**config.mk**
```make
export PLATFORM = asap7
export DESIGN_NAME = alu_operand_issue
export DESIGN_NICKNAME = d
export VERILOG_FILES = /design/src/rtl/alu_operand_issue.sv
export SDC_FILE = /design/constraint.sdc
export NUM_CORES = 1
export LEC_CHECK = 0
export ABC_AREA = 0
export BUFFER_PORTS_ARGS = -buffer_cell BUFx2_ASAP7_75t_R
export CORE_ASPECT_RATIO = 1.4
export CORE_MARGIN = 1
export CORE_UTILIZATION = 55
export CORNER = TC
export DETAILED_ROUTE_END_ITERATION = 6
export GPL_ROUTABILITY_DRIVEN = 1
export HOLD_SLACK_MARGIN = 2.0
export PLACE_DENSITY = 0.81
export SLEW_MARGIN = 25
export SYNTH_ARGS = -nofsm -noshare
export SYNTH_HDL_FRONTEND = slang
export SYNTH_SLANG_ARGS = --single-unit
```
**constraint.sdc**
```tcl
# times in ps, capacitances in fF
create_clock -name clk -period 670 [get_ports clk]
set_input_delay 0 -clock clk [delete_from_list [all_inputs] [get_ports clk]]
set_output_delay 0 -clock clk [all_outputs]
set_load 1 [all_outputs]
```
**src/rtl/alu_operand_issue.sv**
```systemverilog
// rtl/alu_operand_issue.sv - operand issue stage feeding the 32-bit OR/AND/XOR logic units
//
// Accepts rs1/rs2/imm/funct3 from decode over a valid/ready handshake. It selects
// operand b, decodes funct3 into a logic-op select, and presents registered a/b/op
// to the logic units. An output register (OUT) plus a skid register (SKID) keep the
// stage at one op per cycle under back-pressure. in_ready is a flop, so there is no
// combinational path from out_ready back to in_ready.
//
// Ports:
//   clk, rst          clock; asynchronous active-high reset
//   in_valid/in_ready upstream handshake (in_ready registered)
//   in_rs1, in_rs2    register operands
//   in_imm            sign-extended immediate
//   in_use_imm        1: b = in_imm, 0: b = in_rs2
//   in_funct3         RISC-V funct3
//   out_valid/out_ready  downstream handshake
//   a, b, op, illegal registered outputs (op: 00 none, 01 OR, 10 AND, 11 XOR)
//   issue_count       completed output handshakes, wraps

module alu_operand_issue #(
    parameter int WIDTH = 32,
    parameter int CNT_W = 16
) (
    input  logic             clk,
    input  logic             rst,
    input  logic             in_valid,
    output logic             in_ready,
    input  logic [WIDTH-1:0] in_rs1,
    input  logic [WIDTH-1:0] in_rs2,
    input  logic [WIDTH-1:0] in_imm,
    input  logic             in_use_imm,
    input  logic [2:0]       in_funct3,
    output logic             out_valid,
    input  logic             out_ready,
    output logic [WIDTH-1:0] a,
    output logic [WIDTH-1:0] b,
    output logic [1:0]       op,
    output logic             illegal,
    output logic [CNT_W-1:0] issue_count
);

    // Output register (OUT)
    logic             r_out_valid;
    logic [WIDTH-1:0] r_out_a;
    logic [WIDTH-1:0] r_out_b;
    logic [1:0]       r_out_op;
    logic             r_out_ill;

    // Skid register (SKID)
    logic             r_skid_valid;
    logic [WIDTH-1:0] r_skid_a;
    logic [WIDTH-1:0] r_skid_b;
    logic [1:0]       r_skid_op;
    logic             r_skid_ill;

    logic             r_in_ready;
    logic [CNT_W-1:0] r_count;

    logic             w_accept;
    logic             w_xfer;
    logic             w_out_free;
    logic [WIDTH-1:0] w_b;
    logic [1:0]       w_op;
    logic             w_ill;
    logic             w_skid_valid_next;

    assign w_accept   = in_valid && r_in_ready;
    assign w_xfer     = r_out_valid && out_ready;
    // OUT can take a new entry this edge if it is empty or its entry is leaving.
    assign w_out_free = !r_out_valid || w_xfer;
    assign w_b        = in_use_imm ? in_imm : in_rs2;

    always_comb begin
        w_op  = 2'b00;
        w_ill = 1'b0;
        case (in_funct3)
            3'b110:  w_op = 2'b01;
            3'b111:  w_op = 2'b10;
            3'b100:  w_op = 2'b11;
            default: w_ill = 1'b1;
        endcase
    end

    // SKID fills only when OUT is held; it drains whenever OUT frees up. An accept
    // never coincides with a valid SKID because in_ready is low in that state.
    always_comb begin
        w_skid_valid_next = r_skid_valid;
        if (w_out_free) begin
            w_skid_valid_next = 1'b0;
        end else if (w_accept) begin
            w_skid_valid_next = 1'b1;
        end
    end

    always_ff @(posedge clk or posedge rst) begin
        if (rst) begin
            r_out_valid  <= 1'b0;
            r_out_a      <= '0;
            r_out_b      <= '0;
            r_out_op     <= 2'b00;
            r_out_ill    <= 1'b0;
            r_skid_valid <= 1'b0;
            r_skid_a     <= '0;
            r_skid_b     <= '0;
            r_skid_op    <= 2'b00;
            r_skid_ill   <= 1'b0;
            r_in_ready   <= 1'b1;
            r_count      <= '0;
        end else begin
            r_skid_valid <= w_skid_valid_next;
            r_in_ready   <= !w_skid_valid_next;

            if (w_xfer) begin
                r_count <= r_count + 1'b1;
            end

            if (w_out_free) begin
                if (r_skid_valid) begin
                    r_out_valid <= 1'b1;
                    r_out_a     <= r_skid_a;
                    r_out_b     <= r_skid_b;
                    r_out_op    <= r_skid_op;
                    r_out_ill   <= r_skid_ill;
                end else if (w_accept) begin
                    r_out_valid <= 1'b1;
                    r_out_a     <= in_rs1;
                    r_out_b     <= w_b;
                    r_out_op    <= w_op;
                    r_out_ill   <= w_ill;
                end else begin
                    r_out_valid <= 1'b0;
                end
            end else if (w_accept) begin
                r_skid_a   <= in_rs1;
                r_skid_b   <= w_b;
                r_skid_op  <= w_op;
                r_skid_ill <= w_ill;
            end
        end
    end

    assign in_ready    = r_in_ready;
    assign out_valid   = r_out_valid;
    assign a           = r_out_a;
    assign b           = r_out_b;
    assign op          = r_out_op;
    assign illegal     = r_out_ill;
    assign issue_count = r_count;

endmodule

```
# After elaboration in Yosys (flattened, before gate mapping)
# Index checks and enable logic that the tools add are counted.
# classes
addsub	1
mul	0
div_mod_pow	0
order_cmp	0
eq_ne	3
shifts	0
muxes	15
n_bitwise	1
n_reduce_logical	9
# op_table
operator	count
$mux W32	5
$add A16 B1 Y16 const B	1
$eq A3 B3 Y1 const B	3
$mux W1	7
$pmux W2 S3	1
$mux W2	2
$reduce_and A2 Y1	2
$reduce_or A3 Y1	1
$logic_and A1 B1 Y1	2
$logic_not A1 Y1	2
$reduce_bool A2 Y1	1
$logic_or A1 B1 Y1	1
$not A1 Y1	1
# word_totals
reg_bits	153
latchBits	0
ram_bits	0
mem_bits_ro	0
input_bits	104
out_inout_bits	85
word_cells	41
mem_count	0

# Logic depth before layout (Yosys ltp)
# Gate-level depths: netlist of run 1.
# logic_depth
word_depth	5
depth_mapped	7

# Worst setup path before layout of run 1
# OpenSTA, ideal clock, no wires.
# synth_timing
path_type	reg2reg
startpoint	reg r_count[3] (netlist: issue_count[3])
endpoint	reg r_count[11] (netlist: issue_count[11])
setup_ps	24.9
arrival_ps	240.6
slack_ps	404.5
path_stages_with_launch	6
path_buffers	1
synth_period_minus_slack_ps	265.5
cell_sequence	DFFASRHQNx1 OR3x2 OR4x1 BUFx6f OR5x1 XNOR2x1
# synth_between
elab_chain_len	1
# synth_lines
item	line_no	source
start, declared	57	logic [CNT_W-1:0] r_count;
start signal, assigned	114	r_count <= r_count + 1'b1;
$add A16 B1 Y16	114	
# Every way passes these cells.
# A chain may end at the register's enable or synchronous reset.

# Worst setup path after layout of run 1
# layout_timing
startpoint	reg r_in_ready (netlist: in_ready)
endpoint	reg r_out_op[0] (netlist: op[0])
# layout_between
elab_chain_len	3
# layout_lines
item	line_no	source
start, declared	56	logic r_in_ready;
start signal, assigned	111	r_in_ready <= !w_skid_valid_next;
$logic_and A1 B1 Y1	67	assign w_accept = in_valid && r_in_ready;
$reduce_bool A2 Y1 (no line)	--	
$reduce_and A2 Y1 (no line)	--	
end signal, assigned	122	r_out_op <= r_skid_op;
end signal, assigned	128	r_out_op <= w_op;
end, declared	46	logic [1:0] r_out_op;
# Every way passes these cells.

==> impl_metrics.csv, run 1 <==
group,metric,value,unit
status,status,"completed",
setup_path,cp.required,735,ps
final_layout,seq_area,58.0,um^2
die,fp.dieArea,277,um^2
setup_path,end_kind,"flip-flop",
routing,vias,11093,
logic_synthesis,synth.area.top_cells,"DFFASRHQNx1 (49%), OAI21x1 (6.8%), OA211x2 (6.6%), OR4x1 (6.2%), AND2x2 (5.1%)",
clock_network,h-tree-depth,4,
die,die_x,14.4,um
placed_design,port_buffers,188,
logic_synthesis,syn_area,118,um^2
final_layout,layout-drive-gt1-share,53.7,%
final_layout,final_common_cell,"BUFx2",
logic_synthesis,avgSynthCellArea,0.144,um^2
clock_network,clock-sinks,153,
final_layout,num-fill-cells,796,
setup_path,start_kind,"flip-flop",
sta,drv_slew,0,
clock_network,cts_root_buf,"BUFx4",
setup_path,crit_type,"flip-flop to flip-flop",
logic_synthesis,synth_top_cell_area_share,49.3,%
sta,period_minus_slack,363,ps
sta,finalHoldViolCount,0,
logic_synthesis,ys_seq_area_share,49.3,%
routing,first_pass_iters,4,
logic_synthesis,synth_warnings,1,
clock_network,clock_latency,86,ps
routing,avgViaCountPerCell,6.55,
pwr,ir_worst_vdd,2.45,mV
routing,detail_route.wl_per_cell,1.94,um
die,io_pins,189,
global_routing,grt_pass1_vias,9557,
setup_path,rr_worst_depth,4,
sta,worst_pin_slew,218,ps
routing,routed_wl,3290,um
final_layout,area.growth.synth_to_final,48.8,%
routing,final_antenna_net_count,0,
die,row_count,63,
die,die_h,19.3,um
logic_synthesis,yosysTopAreaCell,"DFFASRHQNx1",
clock_network,numCtsBuffers,17,
sta,setup_viol,0,
placed_design,place_area,138,um^2
sta,timing.setup.tns,0,ps
sta,min_period_over_period,54.1,%
global_routing,grt_pass1_wl,4490,um
sta,rsz0062_at_grt,"no",
global_routing,grt_max_degree,84,
pwr,p_per_area,5830,nW/um^2
die,fp.coreArea,209,um^2
pwr,leakagePower,127,nW
logic_synthesis,ys_ff_latch,153,
global_routing,grt_overflow,0,
global_routing,grt_use_total,12.3,%
final_layout,fin_nets,1659,
setup_path,arrival,427,ps
routing,drt_iter0_drc,324,
sta,finalClockSkew,5.53,ps
logic_synthesis,postSynthCellCount,819,
placed_design,gp_congestion,0.557,
placed_design,place.detailed.hpwl,1620,um
clock_network,clockBufferDepth,2,
final_layout,antenna_cells,0,
clock_network,cts_hold_buf,255,
pwr,power.total,0.00102,W
final_layout,final_cell_mix,"BUFx2 (613), DFFASRHQNx1 (153), TIEHIx1 (153), INVx1 (124), OR4x1 (71)",
hold_path,holdPathStages,7,
hold_path,min_path_type,"input port to flip-flop",
final_layout,multi_input_area,49.4,um^2
clock_network,clkTransAtPathRegs,16,ps
die,initial_utilization,56.1,%
sta,max_clock_freq,2.76,GHz
logic_synthesis,synth_cell_type_count,24,
clock_network,post-cts-setup-buffers,0,
sta,slew_headroom,31.9,%
run,maxCapViolCount,0,
final_layout,design_area,175,um^2
clock_network,tritoncts,"done",
routing,drcViolationCount,0,
final_layout,fin_util,83.5,%
setup_path,worst-path-max-fanout,23,
[power by group]
group,internal [W],switching (W),total [W]
logic,0.000195,0.000161,0.000357
clock network,0.000132,0.000109,0.000240
registers,0.000354,0.0000678,0.000422
total,0.000682,0.000337,0.00102
[final timing paths]
path / start / endpoint / slack (ps)
hold reg to reg: b[30] / b[30] / 56
setup reg to reg: in_ready / op[0] / 307
setup / recovery: in_ready / op[0] / 307
hold / removal: in_rs2[16] / b[16] / 8
max in group asynchronous: rst / r_skid_a[29] / 544
min in group asynchronous: rst / in_ready / 19
[stage by stage]
stage / hold WS (ps) / std cells / setup WS [ps]
after floorplan: 10.7 / 971 / 88.2
after detailed placement: 29.6 / 1234 / 277
after global routing: 4.31 / 1694 / 294
final: 7.63 / 1694 / 307
after CTS: -45.1 / 1521 / 273
after global placement: 29.5 / 1234 / 280
[critical path: stages (launching register included)]
cell         delay [ps]
DFFASRHQNx1          65
OA21x2               50
NOR2x1              100
BUFx3                73
OA21x2               38
[logic make-up (layout without fill, tap and decap cells)]
logic type / count (synthesis) / count (layout) / share of synthesized area (%)
other: 1 / 153 / 0.0372
buffers and inverters: 187 / 784 / 8.58
flip-flops: 153 / 153 / 49.3
XOR/XNOR: 12 / 12 / 1.69
AO/OA/AOI/OAI: 208 / 208 / 20.1
AND/OR/NAND/NOR: 258 / 258 / 20.2
[state kept, by name (all words and copies together), names as in the netlist]
name,flops
out_valid,1
r_skid_op,2
r_skid_b,32
r_skid_ill,1
issue_count,16
illegal,1
r_skid_valid,1
b,32
r_skid_a,32
a,32
in_ready,1
op,2
[routing by layer]
metal	wire (um)	share of wire [%]	track usage, %	vias to the layer above
M1	-	-	-	4032
M2	949	29	25.4	5857
M3	1800	55	27.5	1036
M4	388	12	3.31	166
M5	151	4.6	3.95	2
M6	0	0	0	0
M7	0	0	0	-
[area by class of cell]
cell class | instances | area share, %
clock buffer | 22 | 2.36
tie | 153 | 3.83
tap | 126 | 2.10
sequential | 153 | 33.2
inverter | 126 | 3.19
multi-input combinational | 478 | 28.3
clock inverter | 10 | 0.450
timing repair buffer | 626 | 26.6
[cells in the mapped netlist]
library cell and n:
AND2x2 69, AND3x1 4, AO21x1 2, AOI21x1 35, BUFx2 57, BUFx3 3
BUFx6f 1, DFFASRHQNx1 153, INVx1 125, INVx2 1, NAND2x1 65, NOR2x1 38
OA211x2 66, OA21x2 36, OAI21x1 69, OR2x2 1, OR3x1 5, OR3x2 1
OR4x1 71, OR4x2 1, OR5x1 3, TIEHIx1 1, XNOR2x1 4, XNOR2x2 8
(Power assumes the default switching activity.)
==> inputs of run 2 (changes only) <==
--- a/config.mk
+++ b/config.mk
@@ -5,7 +5,7 @@
 export SDC_FILE = /design/constraint.sdc
 export NUM_CORES = 1
 export LEC_CHECK = 0
-export ABC_AREA = 0
+export ABC_AREA = 1
 export BUFFER_PORTS_ARGS = -buffer_cell BUFx2_ASAP7_75t_R
 export CORE_ASPECT_RATIO = 1.4
 export CORE_MARGIN = 1
==> constraint.sdc (replaced) <==
# times in ps, capacitances in fF
create_clock -name clk -period 360 [get_ports clk]
set_input_delay 0 -clock clk [delete_from_list [all_inputs] [get_ports clk]]
set_output_delay 0 -clock clk [all_outputs]
set_load 1 [all_outputs]
==> impl_metrics.csv, run 2 <==
group,metric,value,unit
die,die_x,14.3,um
setup_path,r2r_end,"r_skid_a[28]",
logic_synthesis,synth_top_cell_area_share,49.5,%
die,fp.dieArea,276,um^2
sta,rsz0062_at_grt,"no",
routing,routed_wl,2710,um
setup_path,rr_worst_depth,8,
logic_synthesis,ys_seq_area_share,49.5,%
sta,period_minus_slack,301,ps
clock_network,clockBufferDepth,2,
sta,min_period_over_period,83.7,%
setup_path,worst-path-max-fanout,30,
logic_synthesis,avgSynthCellArea,0.140,um^2
routing,drcViolationCount,0,
global_routing,use_m2,23.7,%
logic_synthesis,ys_ff_latch,153,
die,die_h,19.3,um
global_routing,grt_overflow,0,
die,fp.coreArea,209,um^2
logic_synthesis,yosysTopAreaCell,"DFFASRHQNx1",
hold_path,hp-start,"in_imm[11]",
global_routing,grt_use_m4,3.54,%
sta,finalHoldViolCount,0,
sta,max_clock_freq,3.32,GHz
final_layout,final_common_cell,"BUFx2",
pwr,ir_worst_vdd,5.38,mV
clock_network,h-tree-depth,4,
logic_synthesis,syn_area,117,um^2
clock_network,clkTransAtPathRegs,16,ps
global_routing,grtUsagem3,25.3,%
run,maxCapViolCount,0,
setup_path,crit_type,"flip-flop to flip-flop",
final_layout,area.growth.synth_to_final,42.5,%
setup_path,worst_r2r_startpoint,"out_valid",
final_layout,num-fill-cells,838,
die,initial_utilization,56.2,%
placed_design,place.detailed.hpwl,1560,um
clock_network,cts_root_buf,"BUFx4",
final_layout,fin_nets,1591,
clock_network,clock-sinks,153,
sta,finalClockSkew,5.34,ps
hold_path,hold_end,"r_skid_b[11]",
hold_path,min_path_type,"input port to flip-flop",
die,io_pins,189,
logic_synthesis,async_reset_ff_share,100,%
global_routing,grt_pass1_vias,9156,
routing,final_antenna_net_count,0,
global_routing,grt_pass1_wl,4230,um
routing,dr_wl_m3,1460,um
logic_synthesis,synthTopCellsByCount,"AO21x1 (183), DFFASRHQNx1 (153), NOR2x1 (152), INVx1 (90), AND2x2 (70)",
clock_network,numCtsBuffers,17,
logic_synthesis,postSynthCellCount,836,
sta,whs,6.02,ps
setup_path,cp.required,424,ps
logic_synthesis,yosysMostFrequentCell,"AO21x1",
placed_design,port_buffers,188,
setup_path,end_kind,"flip-flop",
sta,setup_viol,0,
clock_network,clock_latency,84,ps
final_layout,final_cell_mix,"BUFx2 (514), AO21x1 (183), DFFASRHQNx1 (153), TIEHIx1 (153), NOR2x1 (152)",
routing,wl_m2,835,um
pwr,p_per_area,12300,nW/um^2
sta,worst_pin_slew,195,ps
status,status,"completed",
setup_path,arrival,366,ps
clock_network,tritoncts,"done",
sta,drv_slew,0,
pwr,leakagePower,116,nW
global_routing,grt_max_degree,65,
logic_synthesis,synth_cell_type_count,25,
routing,drt_iter0_drc,217,
final_layout,layout-drive-gt1-share,45.0,%
setup_path,reg2reg_slack,59,ps
routing,vias,9796,
routing,m4_length,284,um
hold_path,holdPathStages,6,
sta,timing.setup.tns,0,ps
placed_design,gp_congestion,0.543,
logic_synthesis,synth_warnings,1,
setup_path,start_kind,"flip-flop",
global_routing,grt_use_total,11.5,%
global_routing,top_usage_layer,"M3",
routing,detail_route.wl_per_cell,1.67,um
logic_synthesis,synth.area.top_cells,"DFFASRHQNx1 (50%), AO21x1 (14%), NOR2x1 (11%), AND2x2 (5.2%), NAND2x1 (3.7%)",
final_layout,antenna_cells,0,
die,row_count,63,
routing,first_pass_iters,4,
sta,slew_headroom,39.1,%
logic_synthesis,synth_flop_cell,"DFFASRHQNx1",
routing,avgViaCountPerCell,6.04,
run 2: critical path, cell delays in order (launching register included):
cell	delay [ps]
DFFASRHQNx1	64
NOR2x1	16
BUFx2	23
INVx2	16
NOR2x2	41
BUFx6f	50
NOR2x1	18
AO21x1	20
BUFx2	19
run 2: cell type report:
type | count | area, um^2 | share of cell area, %
Timing Repair Buffer | 530 | 39.4 | 23.6
Clock buffer | 25 | 4.81 | 2.88
Clock inverter | 4 | 0.335 | 0.201
Tap cell | 126 | 3.67 | 2.20
Inverter | 96 | 4.37 | 2.62
Multi-Input combinational cell | 536 | 49.7 | 29.8
Tie cell | 153 | 6.69 | 4.01
Sequential cell | 153 | 58.0 | 34.7
run 2: stage by stage:
stage	util [%]	worst slack, ps	instance area [um^2]	total power (W)	std cells
floorplan	-	68.0	124	0.00131	988
global route	80.1	49.7	167	0.00212	1623
finish	80.1	58.7	167	0.00206	1623
detailed placement	66.2	96.2	138	0.00146	1268
global placement	66.2	97.2	138	0.00145	1268
CTS	77.8	70.4	162	0.00203	1557
run 2: worst max path at each step:
stage / from / endpoint / slack, ps / depth (start not counted)
detailed placement: in_ready / a[28] / 96 / 7
finish: out_valid / r_skid_a[28] / 59 / 8
floorplan: rst / in_ready / 68 / 1
global route: out_valid / r_skid_a[28] / 50 / 8
global placement: out_valid / a[31] / 97 / 6
CTS: out_valid / r_skid_b[8] / 70 / 8
run 2: timing repair:
action,in CTS,in global routing
hold buffers,260,66
hold endpoints to repair,213,41
setup buffers,0,0
setup endpoints to repair,0,0
run 2: cells by family (layout without fill, tap and decap cells):
kind of cell	Yosys count	after routing	synth area share [%]
flops	153	153	49.5
simple gates	285	285	22.0
compound gates	242	242	19.3
other cells	1	153	0.0373
xor+xnor	9	9	1.23
buf+inv	146	655	8.00
run 2: report_power, final:
group | internal (W) | switching, W | leakage [nW] | total [W]
combinational | 0.000434 | 0.000376 | 82.2 | 0.000811
sequential | 0.000681 | 0.000104 | 26.4 | 0.000785
clock | 0.000278 | 0.000185 | 7.49 | 0.000463
run 2: metal layers:
| layer | share of wire, % | vias up |
|---|---|---|
| M7 | 0 | - |
| M6 | 0 | 0 |
| M5 | 4.5 | 0 |
| M4 | 10 | 132 |
| M3 | 54 | 695 |
| M2 | 31 | 5200 |
| M1 | - | 3769 |
==> inputs of run 3 (changes only) <==
--- a/config.mk
+++ b/config.mk
@@ -9,12 +9,12 @@
 export BUFFER_PORTS_ARGS = -buffer_cell BUFx2_ASAP7_75t_R
 export CORE_ASPECT_RATIO = 1.4
 export CORE_MARGIN = 1
-export CORE_UTILIZATION = 55
+export CORE_UTILIZATION = 51
 export CORNER = TC
 export DETAILED_ROUTE_END_ITERATION = 6
 export GPL_ROUTABILITY_DRIVEN = 1
 export HOLD_SLACK_MARGIN = 2.0
-export PLACE_DENSITY = 0.81
+export PLACE_DENSITY = 0.79
 export SLEW_MARGIN = 25
 export SYNTH_ARGS = -nofsm -noshare
 export SYNTH_HDL_FRONTEND = slang
==> constraint.sdc (replaced) <==
# times in ps, capacitances in fF
create_clock -name clk -period 260 [get_ports clk]
set_input_delay 0 -clock clk [delete_from_list [all_inputs] [get_ports clk]]
set_output_delay 0 -clock clk [all_outputs]
set_load 1 [all_outputs]
==> impl_metrics.csv, run 3 (same netlist as run 2, synthesis figures left out) <==
group,metric,value,unit
sta,slew_headroom,34.9,%
clock_network,clkTransAtPathRegs,15,ps
pwr,intPower,0.00188,W
global_routing,grt_use_total,11.3,%
sta,max_clock_freq,3.83,GHz
pwr,seqPwrFrac,38.5,%
sta,finalHoldViolCount,0,
pwr,p_per_area,16400,nW/um^2
routing,vias,10181,
sta,layout_setup_ws,-0.792,ps
final_layout,final_cell_mix,"BUFx2 (557), AO21x1 (183), DFFASRHQNx1 (153), TIEHIx1 (153), NOR2x1 (152)",
pwr,power.switching,0.000940,W
clock_network,clock_latency,85,ps
sta,timing.setup.tns,-1.47,ps
clock_network,clock-sinks,153,
pwr,leakagePower,122,nW
final_layout,fin_nets,1644,
global_routing,grt_max_degree,49,
sta,period_minus_slack,261,ps
placed_design,dp_cells,1283,
routing,drt_iter0_drc,278,
routing,first_pass_iters,4,
global_routing,grt_pass1_vias,9448,
clock_network,h-tree-depth,4,
routing,routed_wl,2910,um
setup_path,crit_type,"flip-flop to flip-flop",
clock_network,numCtsBuffers,17,
sta,setup_viol,2,
status,violations,"setup timing",
die,die_h,19.9,um
clock_network,tritoncts,"done",
setup_path,end_kind,"flip-flop",
placed_design,place.detailed.hpwl,1630,um
placed_design,post-place-ws,13.6,ps
sta,rsz0062_at_grt,"yes",
sta,whs,6.92,ps
routing,final_antenna_net_count,0,
routing,avgViaCountPerCell,6.04,
status,status,"finished with violations",
routing,detail_route.wl_per_cell,1.73,um
sta,drv_slew,0,
setup_path,worst-path-max-fanout,24,
final_layout,area.growth.synth_to_final,46.9,%
die,die_x,14.8,um
pwr,power_switching_share,33.3,%
pwr,power.total,0.00282,W
setup_path,start_kind,"flip-flop",
sta,min_period_over_period,100,%
clock_network,clockBufferDepth,2,
final_layout,stdcell_count,1685,
routing,drcViolationCount,0,
hold_path,holdPathStages,7,
die,io_pins,189,
die,fp.coreArea,227,um^2
pwr,comb_power_share,39.2,%
die,initial_utilization,51.6,%
final_layout,final_common_cell,"BUFx2",
sta,finalClockSkew,5.28,ps
setup_path,reg2reg_slack,-0.8,ps
run,maxCapViolCount,0,
die,fp.dieArea,295,um^2
setup_path,arrival,325,ps
pwr,ir_worst_vdd,5.67,mV
die,row_count,66,
global_routing,grt_overflow,0,
placed_design,gp_congestion,0.563,
global_routing,grt_pass1_wl,4310,um
sta,worst_pin_slew,208,ps
setup_path,cp.required,324,ps
setup_path,rr_worst_depth,7,
placed_design,port_buffers,188,
pwr,clkPwrFrac,22.3,%
final_layout,antenna_cells,0,
clock_network,cts_root_buf,"BUFx4",
final_layout,layout-drive-gt1-share,46.9,%
hold_path,min_path_type,"input port to flip-flop",
[run 3: cell count changes in the layout (fill, tap and decap cells not counted), sizes merged]
cell / before / now
BUF: 555 / 607
CKINVDC: 0 / 1
INV: 100 / 103
[run 3: timing repair]
| action | in CTS | in global routing |
|---|---|---|
| setup endpoints to repair | 0 | 35 |
| hold buffers | 264 | 103 |
| hold endpoints to repair | 253 | 83 |
| gates resized for setup | 0 | 8 |
| setup buffers | 0 | 3 |
[run 3: per-layer routing]
metal	part of all wire [%]	up-vias	GRT usage (%)	wire [um]
M1	-	3878	-	-
M2	30	5419	22.2	868
M3	54	729	24.5	1580
M4	10	151	3.48	300
M5	5.3	2	4.61	155
M6	0	2	0.0223	0
M7	0.17	-	0.194	5
[run 3: power by group through the flow]
stage	clock network, W	registers, W	logic, W
final	0.000630	0.00109	0.00111
after global routing	0.000655	0.00110	0.00116
after CTS	0.000636	0.00108	0.00105
after detailed placement	0	0.00110	0.000936
after global placement	0	0.00109	0.000926
after floorplan	0	0.00108	0.000732
[run 3: worst max-delay path, stage by stage (launching register included)]
cell         delay (ps)
DFFASRHQNx1          66
INVx4                12
NAND2x2              17
NAND2x2              14
NAND2x2              28
BUFx3                47
AND2x2               32
AO21x2               18
[run 3: layout make-up]
cell class | instances | area [um^2]
Clock inverter | 8 | 0.904
Timing Repair Buffer | 583 | 44.2
Tap cell | 132 | 3.85
Inverter | 96 | 4.37
Multi-Input combinational cell | 536 | 49.7
Clock buffer | 24 | 4.37
Tie cell | 153 | 6.69
Fill cell | 959 | 55.0
Sequential cell | 153 | 58.0
[run 3: path summary, 6_finish.rpt]
| check | startpoint | to |
|---|---|---|
| max reg2reg | in_ready | a[20] |
| min reg2reg | issue_count[13] | issue_count[13] |
| min in group asynchronous | rst | issue_count[10] |
| min | in_imm[7] | b[7] |
| max | in_ready | a[20] |
| max in group asynchronous | rst | in_ready |
[run 3: metrics by stage]
step	utilization [%]	cell area, um^2
6_report	75.8	172
5_1_grt	75.8	172
4_1_cts	72.2	164
3_5_place_dp	61.4	139
3_3_place_gp	61.4	139
2_1_floorplan	-	124
